==> src/rtl/serial_hex_display_pkg.sv <==
`default_nettype none
// ============================================================================
//  Module      : serial_hex_display_pkg
//  Description : Shared types for the serial hex display: receiver state
//                encoding, byte-buffer entry layout and the hex-digit to
//                active-low seven-segment encoder.
//  Revision    : 1.0 - initial release
// ============================================================================
package serial_hex_display_pkg;

    typedef enum logic [1:0] {
        RX_IDLE  = 2'd0,
        RX_START = 2'd1,
        RX_DATA  = 2'd2,
        RX_STOP  = 2'd3
    } rx_state_t;

    typedef struct packed {
        logic       valid;
        logic       ferr;
        logic [7:0] data;
    } byte_entry_t;

    // Segments a..g on bits 0..6, active-low; lowercase b and d.
    function automatic logic [6:0] hex_to_seg(input logic [3:0] nib);
        logic [6:0] seg;
        case (nib)
            4'h0:    seg = 7'h40;
            4'h1:    seg = 7'h79;
            4'h2:    seg = 7'h24;
            4'h3:    seg = 7'h30;
            4'h4:    seg = 7'h19;
            4'h5:    seg = 7'h12;
            4'h6:    seg = 7'h02;
            4'h7:    seg = 7'h78;
            4'h8:    seg = 7'h00;
            4'h9:    seg = 7'h10;
            4'hA:    seg = 7'h08;
            4'hB:    seg = 7'h03;
            4'hC:    seg = 7'h46;
            4'hD:    seg = 7'h21;
            4'hE:    seg = 7'h06;
            default: seg = 7'h0E;
        endcase
        return seg;
    endfunction

endpackage : serial_hex_display_pkg
`default_nettype wire

==> src/rtl/serial_hex_display_uart_rx.sv <==
`default_nettype none
// ============================================================================
//  Module      : uart_rx
//  Description : 8N1 UART receiver with 2-flop input synchroniser. Samples
//                the start bit at half a bit period, then every bit period.
//                The byte is always delivered after the stop sample; a low
//                stop sample flags a framing error.
//  Ports       : CLK, RESET (sync, active-low), ENABLE (clock enable),
//                RX (async line, idle high) -> data[7:0], ferr,
//                valid (one-cycle strobe accompanying data/ferr).
//  Revision    : 1.0 - initial release
// ============================================================================
module uart_rx
    import serial_hex_display_pkg::*;
#(
    parameter int CLK_FREQ = 100_000_000,
    parameter int BAUD     = 9600
) (
    input  logic       CLK,
    input  logic       RESET,
    input  logic       ENABLE,
    input  logic       RX,
    output logic [7:0] data,
    output logic       ferr,
    output logic       valid
);

    localparam int c_bit_cycles  = CLK_FREQ / BAUD;
    localparam int c_half_cycles = c_bit_cycles / 2;
    localparam int c_cnt_w       = $clog2(c_bit_cycles + 1);
    localparam logic [c_cnt_w-1:0] c_bit_last  = c_cnt_w'(c_bit_cycles - 1);
    localparam logic [c_cnt_w-1:0] c_half_last = c_cnt_w'(c_half_cycles - 1);

    logic               r_sync1;
    logic               r_sync2;
    rx_state_t          r_state;
    rx_state_t          w_state_next;
    logic [c_cnt_w-1:0] r_cnt;
    logic [2:0]         r_bit_idx;
    logic [7:0]         r_shift;
    logic               r_armed;
    logic [7:0]         r_data;
    logic               r_ferr;
    logic               r_valid;

    logic               w_cnt_clr;
    logic               w_sample;
    logic               w_deliver;

    always_comb begin
        w_state_next = r_state;
        w_cnt_clr    = 1'b0;
        w_sample     = 1'b0;
        w_deliver    = 1'b0;
        case (r_state)
            RX_IDLE: begin
                w_cnt_clr = 1'b1;
                // Only a falling line after a seen high starts a frame, so a
                // line still low after reset or a break cannot start one.
                if (r_armed && !r_sync2) begin
                    w_state_next = RX_START;
                end
            end
            RX_START: begin
                if (r_cnt == c_half_last) begin
                    w_cnt_clr    = 1'b1;
                    w_state_next = r_sync2 ? RX_IDLE : RX_DATA;
                end
            end
            RX_DATA: begin
                if (r_cnt == c_bit_last) begin
                    w_cnt_clr = 1'b1;
                    w_sample  = 1'b1;
                    if (r_bit_idx == 3'd7) begin
                        w_state_next = RX_STOP;
                    end
                end
            end
            RX_STOP: begin
                if (r_cnt == c_bit_last) begin
                    w_cnt_clr    = 1'b1;
                    w_deliver    = 1'b1;
                    w_state_next = RX_IDLE;
                end
            end
            default: begin
                w_state_next = RX_IDLE;
            end
        endcase
    end

    always_ff @(posedge CLK) begin
        if (!RESET) begin
            // Synchroniser clears low so the line must be observed high
            // before the receiver arms.
            r_sync1   <= 1'b0;
            r_sync2   <= 1'b0;
            r_state   <= RX_IDLE;
            r_cnt     <= '0;
            r_bit_idx <= 3'd0;
            r_shift   <= 8'h00;
            r_armed   <= 1'b0;
            r_data    <= 8'h00;
            r_ferr    <= 1'b0;
            r_valid   <= 1'b0;
        end else if (ENABLE) begin
            r_sync1 <= RX;
            r_sync2 <= r_sync1;
            r_state <= w_state_next;
            r_cnt   <= w_cnt_clr ? '0 : r_cnt + 1'b1;
            r_valid <= w_deliver;
            if (r_state == RX_IDLE) begin
                r_bit_idx <= 3'd0;
                if (r_sync2) begin
                    r_armed <= 1'b1;
                end
            end
            if (w_sample) begin
                r_shift   <= {r_sync2, r_shift[7:1]};
                r_bit_idx <= r_bit_idx + 3'd1;
            end
            if (w_deliver) begin
                r_data  <= r_shift;
                r_ferr  <= !r_sync2;
                r_armed <= 1'b0;
            end
        end
    end

    assign data  = r_data;
    assign ferr  = r_ferr;
    assign valid = r_valid;

endmodule : uart_rx
`default_nettype wire

==> src/rtl/serial_hex_display.sv <==
`default_nettype none
// ============================================================================
//  Module      : serial_hex_display
//  Description : Receives UART bytes and shows the most recent DIGITS/2 of
//                them as hex pairs on a multiplexed active-low 7-segment
//                display. Entry k drives digits 2k (low nibble) and 2k+1
//                (high nibble); the DP of digit 2k marks a framing error.
//                Never-written digits are blank.
//  Ports       : CLK, RESET (sync, active-low), ENABLE (clock enable),
//                RX (UART line) -> SS_AN[DIGITS-1:0] (anodes, active-low,
//                bit 0 rightmost), SS_SEG[6:0] (a..g, active-low),
//                SS_DP (decimal point, active-low).
//  Revision    : 1.0 - initial release
// ============================================================================
module serial_hex_display
    import serial_hex_display_pkg::*;
#(
    parameter int CLK_FREQ     = 100_000_000,
    parameter int BAUD         = 9600,
    parameter int DIGITS       = 8,
    parameter int DIGIT_CYCLES = 100_000
) (
    input  logic              CLK,
    input  logic              RESET,
    input  logic              ENABLE,
    input  logic              RX,
    output logic [DIGITS-1:0] SS_AN,
    output logic [6:0]        SS_SEG,
    output logic              SS_DP
);

    localparam int c_entries = DIGITS / 2;
    localparam int c_dig_w   = $clog2(DIGITS);
    localparam int c_cyc_w   = $clog2(DIGIT_CYCLES);
    localparam logic [c_cyc_w-1:0] c_cyc_last = c_cyc_w'(DIGIT_CYCLES - 1);
    localparam logic [c_dig_w-1:0] c_dig_last = c_dig_w'(DIGITS - 1);

    logic [7:0]         w_rx_data;
    logic               w_rx_ferr;
    logic               w_rx_valid;

    byte_entry_t        r_buf [c_entries];
    logic [c_cyc_w-1:0] r_cyc;
    logic [c_dig_w-1:0] r_digit;
    logic               r_started;

    byte_entry_t        w_entry;
    logic [3:0]         w_nibble;
    logic [DIGITS-1:0]  w_an_next;
    logic [6:0]         w_seg_next;
    logic               w_dp_next;

    logic [DIGITS-1:0]  r_an;
    logic [6:0]         r_seg;
    logic               r_dp;

    uart_rx #(
        .CLK_FREQ (CLK_FREQ),
        .BAUD     (BAUD)
    ) u_uart_rx (
        .CLK    (CLK),
        .RESET  (RESET),
        .ENABLE (ENABLE),
        .RX     (RX),
        .data   (w_rx_data),
        .ferr   (w_rx_ferr),
        .valid  (w_rx_valid)
    );

    // Byte history: new byte enters entry 0, oldest falls off the top.
    always_ff @(posedge CLK) begin
        if (!RESET) begin
            for (int k = 0; k < c_entries; k++) begin
                r_buf[k] <= '0;
            end
        end else if (ENABLE && w_rx_valid) begin
            for (int k = c_entries - 1; k > 0; k--) begin
                r_buf[k] <= r_buf[k-1];
            end
            r_buf[0] <= '{valid: 1'b1, ferr: w_rx_ferr, data: w_rx_data};
        end
    end

    // Refresh timing. The first wrap only lights digit 0; later wraps step
    // the digit index, so every slot (including the first) is full length.
    always_ff @(posedge CLK) begin
        if (!RESET) begin
            r_cyc     <= '0;
            r_digit   <= '0;
            r_started <= 1'b0;
        end else if (ENABLE) begin
            if (r_cyc == c_cyc_last) begin
                r_cyc <= '0;
                if (!r_started) begin
                    r_started <= 1'b1;
                end else if (r_digit == c_dig_last) begin
                    r_digit <= '0;
                end else begin
                    r_digit <= r_digit + 1'b1;
                end
            end else begin
                r_cyc <= r_cyc + 1'b1;
            end
        end
    end

    always_comb begin
        w_entry = r_buf[0];
        for (int k = 0; k < c_entries; k++) begin
            if (k == int'(r_digit >> 1)) begin
                w_entry = r_buf[k];
            end
        end
        w_nibble   = r_digit[0] ? w_entry.data[7:4] : w_entry.data[3:0];
        w_an_next  = '1;
        w_seg_next = 7'h7F;
        w_dp_next  = 1'b1;
        if (r_started) begin
            for (int k = 0; k < DIGITS; k++) begin
                if (k == int'(r_digit)) begin
                    w_an_next[k] = 1'b0;
                end
            end
            if (w_entry.valid) begin
                w_seg_next = hex_to_seg(w_nibble);
                w_dp_next  = !(w_entry.ferr && !r_digit[0]);
            end
        end
    end

    // Anode, segments and DP are registered together, so a digit change
    // never shows the previous digit's segments on the new anode.
    always_ff @(posedge CLK) begin
        if (!RESET) begin
            r_an  <= '1;
            r_seg <= 7'h7F;
            r_dp  <= 1'b1;
        end else if (ENABLE) begin
            r_an  <= w_an_next;
            r_seg <= w_seg_next;
            r_dp  <= w_dp_next;
        end
    end

    assign SS_AN  = r_an;
    assign SS_SEG = r_seg;
    assign SS_DP  = r_dp;

endmodule : serial_hex_display
`default_nettype wire

==> config.mk <==
export PLATFORM = asap7
export DESIGN_NAME = serial_hex_display
export DESIGN_NICKNAME = d
export VERILOG_FILES = /design/src/rtl/serial_hex_display_pkg.sv /design/src/rtl/serial_hex_display_uart_rx.sv /design/src/rtl/serial_hex_display.sv
export SDC_FILE = /design/constraint.sdc
export NUM_CORES = 1
export LEC_CHECK = 0
export BUFFER_PORTS_ARGS = -buffer_cell BUFx2_ASAP7_75t_R
export CAP_MARGIN = 20
export CELL_PAD_IN_SITES_DETAIL_PLACEMENT = 1
export CELL_PAD_IN_SITES_GLOBAL_PLACEMENT = 2
export CORE_MARGIN = 0.75
export CORE_UTILIZATION = 30
export CORNER = WC
export DETAILED_ROUTE_END_ITERATION = 16
export GPL_TIMING_DRIVEN = 0
export PLACE_DENSITY_LB_ADDON = 0.1
export SYNTH_ARGS = -nofsm -noshare
export SYNTH_HDL_FRONTEND = slang
export SYNTH_SLANG_ARGS = --single-unit
==> constraint.sdc <==
# times in ps, capacitances in fF
create_clock -name CLK -period 710 [get_ports CLK]
set_input_delay 35.5 -clock CLK [delete_from_list [all_inputs] [get_ports CLK]]
set_output_delay 35.5 -clock CLK [all_outputs]
set_load 10 [all_outputs]
==> results.md <==
- Outcome: completed
- DP HPWL: around 1200 um
- Setup TNS: 0 ps
- Reg2Reg Depth: 7
- Max incr delay on CP: roughly 100 ps
- 1st-iter DRT viols: ~90
- Reg2reg end: r_cyc[16]$_SDFFE_PN0P_
- Die area: ~320 um2
- Critical path cell sequence: OR2x2 > OR5x1 > OR4x1 > OR4x1 > OR3x1 > XOR2x2 > AND2x4
- Worst-skew pair later-pin latency: 123 ps
- DRC viols: 0
- Worst EP required: 812 ps
- RSZ-0062 raised after global routing: false
- Synth Cell Area: between 70 and 80 um2
- H-Tree Depth: 4
- Sequential Power Share: 45.2%
- Mean number of vias per cell: just under 7
- Routed WL: around 1700 um
- Sequential-to-total area share from yosys stat: between 40% and 50%
- Row count: 60
- Setup Buffers After CTS: 0
- Worst-path cell with the longest stage delay: OR5x1
- Largest area contributor in the synthesized netlist: DFFHQNx1
- Cell mode on critical path: OR4x1
- CTS tree: done
- Gate power share: under 10%
- Ranking of synthesized cells by area: DFFHQNx1 (43%), NAND2x1 (6.5%), OR3x1 (5.5%)
- Least-Margin Pin Slew: between 150 and 200 ps
- Clock-pin slew on the worst setup and hold paths: 21 ps
- Multi-input logic area: 38.5 um2
- Clock Skews: around 8.9 ps
- Top cell type's share of synthesized area: a little over two fifths
- Internal Power: about 0.27 mW
- R2r setup slk: about 130 ps
- Post-Synthesis Cells: roughly 620
- Total Power: approximately 0.34 mW
- CTS root buf: BUFx4
- Sequential cell area: 34.1 um2
- Number of global-route vias before repair: 5255
- Worst hold path class: input port to register
- DR WL/cell: roughly 2.1 um
- CP Capture Type: register
- Hold Crit Start: RX
- Crit share post-route: between 80 and 90%
- Input/output buffers: 19
- Via Count: ~5400
- CP startpoint kind: register
- Placed Instances: 760
- Slew headroom: ~41%
- Sw frac: 20.5%
- Max Transition Viols Final: 0
- Synth async-reset ratio: 0%
- Peak VDD IR: approximately 1.5 mV
- Clk buf depth: 2
- Clock share of power: 52.1%
- Final setup fails: 0
- TritonRoute pass-1 iters: 3
- Layout cell share with drive strength beyond 1: 31.7%
- First-pass GRT wire length: approximately 2700 um
- Worst hold stages: 4
- Fin nets: roughly 660
- Clk sink count: around 120
- Core ar.: about 260 um2
- Total global-route track usage: under 10%
- Syn Area/Cell: around 0.13 um2
- Max Cap Violations: 0
- Hold EP: u_uart_rx.r_sync1$_SDFFE_PN0P_
- P_sw: between 0.07 and 0.08 mW
- Initial Util: roughly 30%
- Synthesized net count: between 600 and 700
- Antenna cells: 0
- Count of warnings emitted by yosys: 1
- Power Density: 3840 nW/um2
- Peak Freq: between 1500 and 2000 MHz
- LEAKAGE: about 1200 nW
- Routed Antenna Nets: 0
- Crit-path max FO: 6
- I/O pin cnt: 20
- CP arrival: 680 ps
- Largest net degree at the start of global routing: 17
- Finished Layout Cells: around 790
- Area delta synth->final: 13.0%
- Fillers: approximately 1500
- CTS Buf Count: 17
- RR Startpoint: r_cyc[2]$_SDFFE_PN0P_
- Grt ovf: 0
- Cell variety after synth: 31
- Top FF cell, synth: DFFHQNx1
- Die width: 17.8 um
- Seq cells post-synth: about 120
- Gpl congestion: ~0.52
- Final hold violations: 0
- Die Y: roughly 18 um
- Post-layout min period: ~580 ps
- Crit Path Category: register to register
[how the worst max path moves through the flow]
| stage | startpoint | to |
|---|---|---|
| 2_1_floorplan | r_cyc[2]$_SDFFE_PN0P_ | r_cyc[16]$_SDFFE_PN0P_ |
| 3_3_place_gp | r_cyc[2]$_SDFFE_PN0P_ | r_cyc[16]$_SDFFE_PN0P_ |
| 3_5_place_dp | r_cyc[2]$_SDFFE_PN0P_ | r_cyc[16]$_SDFFE_PN0P_ |
| 4_1_cts | r_cyc[2]$_SDFFE_PN0P_ | r_cyc[16]$_SDFFE_PN0P_ |
| 5_1_grt | r_cyc[2]$_SDFFE_PN0P_ | r_cyc[16]$_SDFFE_PN0P_ |
| 6_report | r_cyc[2]$_SDFFE_PN0P_ | r_cyc[16]$_SDFFE_PN0P_ |
[layout by cell type (no fill, tap or decap), types with 4 or more instances in the layout]
master    instances
OAI21x1          37
NAND2x1          59
OR3x1            50
OR2x2            12
BUFx10           17
AND2x2           26
INVx1            67
OA211x2          37
DFFHQNx1        117
OA33x2            4
NOR2x1           14
XOR2x2            6
AO32x1            8
AOI21x1           6
BUFx2            80
AO21x1           25
AND4x1           10
AND3x1           45
OR4x1             5
INVx3             4
OA21x2           14
[per-stage QoR]
step / utilization, % / setup slack, ps / hold WS, ps / instance area (um2)
5_1_grt: 34.1 / 121 / 8.97 / 89.9
2_1_floorplan: - / 158 / 74.1 / 79.6
3_3_place_gp: 32.1 / 136 / 76.7 / 84.5
3_5_place_dp: 32.1 / 132 / 76.3 / 84.5
4_1_cts: 34.1 / 134 / 12.3 / 89.9
6_report: 34.1 / 132 / 15.0 / 89.9
[layout make-up]
class                   instances  share of cell area, %
plain buffers                  56                   4.54
clock buffers                  26                   5.53
clock inverters                 5                  0.438
inverters                      67                   3.26
multi-input cells             381                   42.8
flip-flops and latches        117                   37.9
well taps                     120                   3.89
repair buffers                 20                   1.62
[routing by layer]
metal  global-route usage [%]  vias to the layer above  part of all wire (%)  wire length (um)
M7                          0                        -                     0                 0
M6                          0                        0                     0                 0
M3                       13.4                      142                    49               834
M2                       15.3                     3096                    45               773
M1                          -                     2192                     -                 -
M5                       1.47                        0                   1.0                17
M4                       2.01                       17                   4.3                73
[sequential cells by signal, summed over array words and instances, names as in the netlist, 2 cells and up]
| name | count |
|---|---|
| u_uart_rx.r_cnt | 14 |
| r_digit | 3 |
| u_uart_rx.data | 8 |
| SS_SEG | 7 |
| u_uart_rx.r_bit_idx | 3 |
| SS_AN | 8 |
| u_uart_rx.r_state | 2 |
| r_buf | 40 |
| r_cyc | 17 |
| u_uart_rx.r_shift | 8 |
[cells in the mapped netlist, drive strengths merged, types with 3 or more instances]
master / instances
AND2: 27
AND3: 45
AND4: 10
AND5: 3
AO21: 25
AO221: 3
AO32: 8
AOI21: 6
BUF: 56
DFFHQN: 117
INV: 67
NAND2: 59
NOR2: 14
OA21: 14
OA211: 37
OA33: 4
OAI21: 37
OR2: 12
OR3: 50
OR4: 5
OR5: 3
XNOR2: 3
XOR2: 6
[power by group through the flow]
stage          combinational, mW  clock [mW]  sequential, mW
3_5_place_dp             0.00955           0           0.161
2_1_floorplan            0.00736           0           0.161
5_1_grt                   0.0100       0.188           0.156
4_1_cts                  0.00963       0.183           0.156
6_report                 0.00946       0.180           0.156
3_3_place_gp             0.00947           0           0.161
[critical path: cells and delay by family, from the launching register on]
family	cells	cell delay, ps
XOR/XNOR	1	54
AND/OR/NAND/NOR	6	404
flip-flops	1	98
[cell families after synthesis]
logic type,after synthesis,synth area share [%]
compound gates,139,19.9
flops,117,42.9
xor+xnor,9,1.81
fa+ha+maj,1,0.165
buf+inv,123,8.81
simple gates,232,26.4
[timing repair]
action                                 in CTS  in global routing
resized for setup                           0                  0
endpoints found under the hold margin       1                  0
hold buffers                                1                  0
Power figures use the tool's default switching activity.
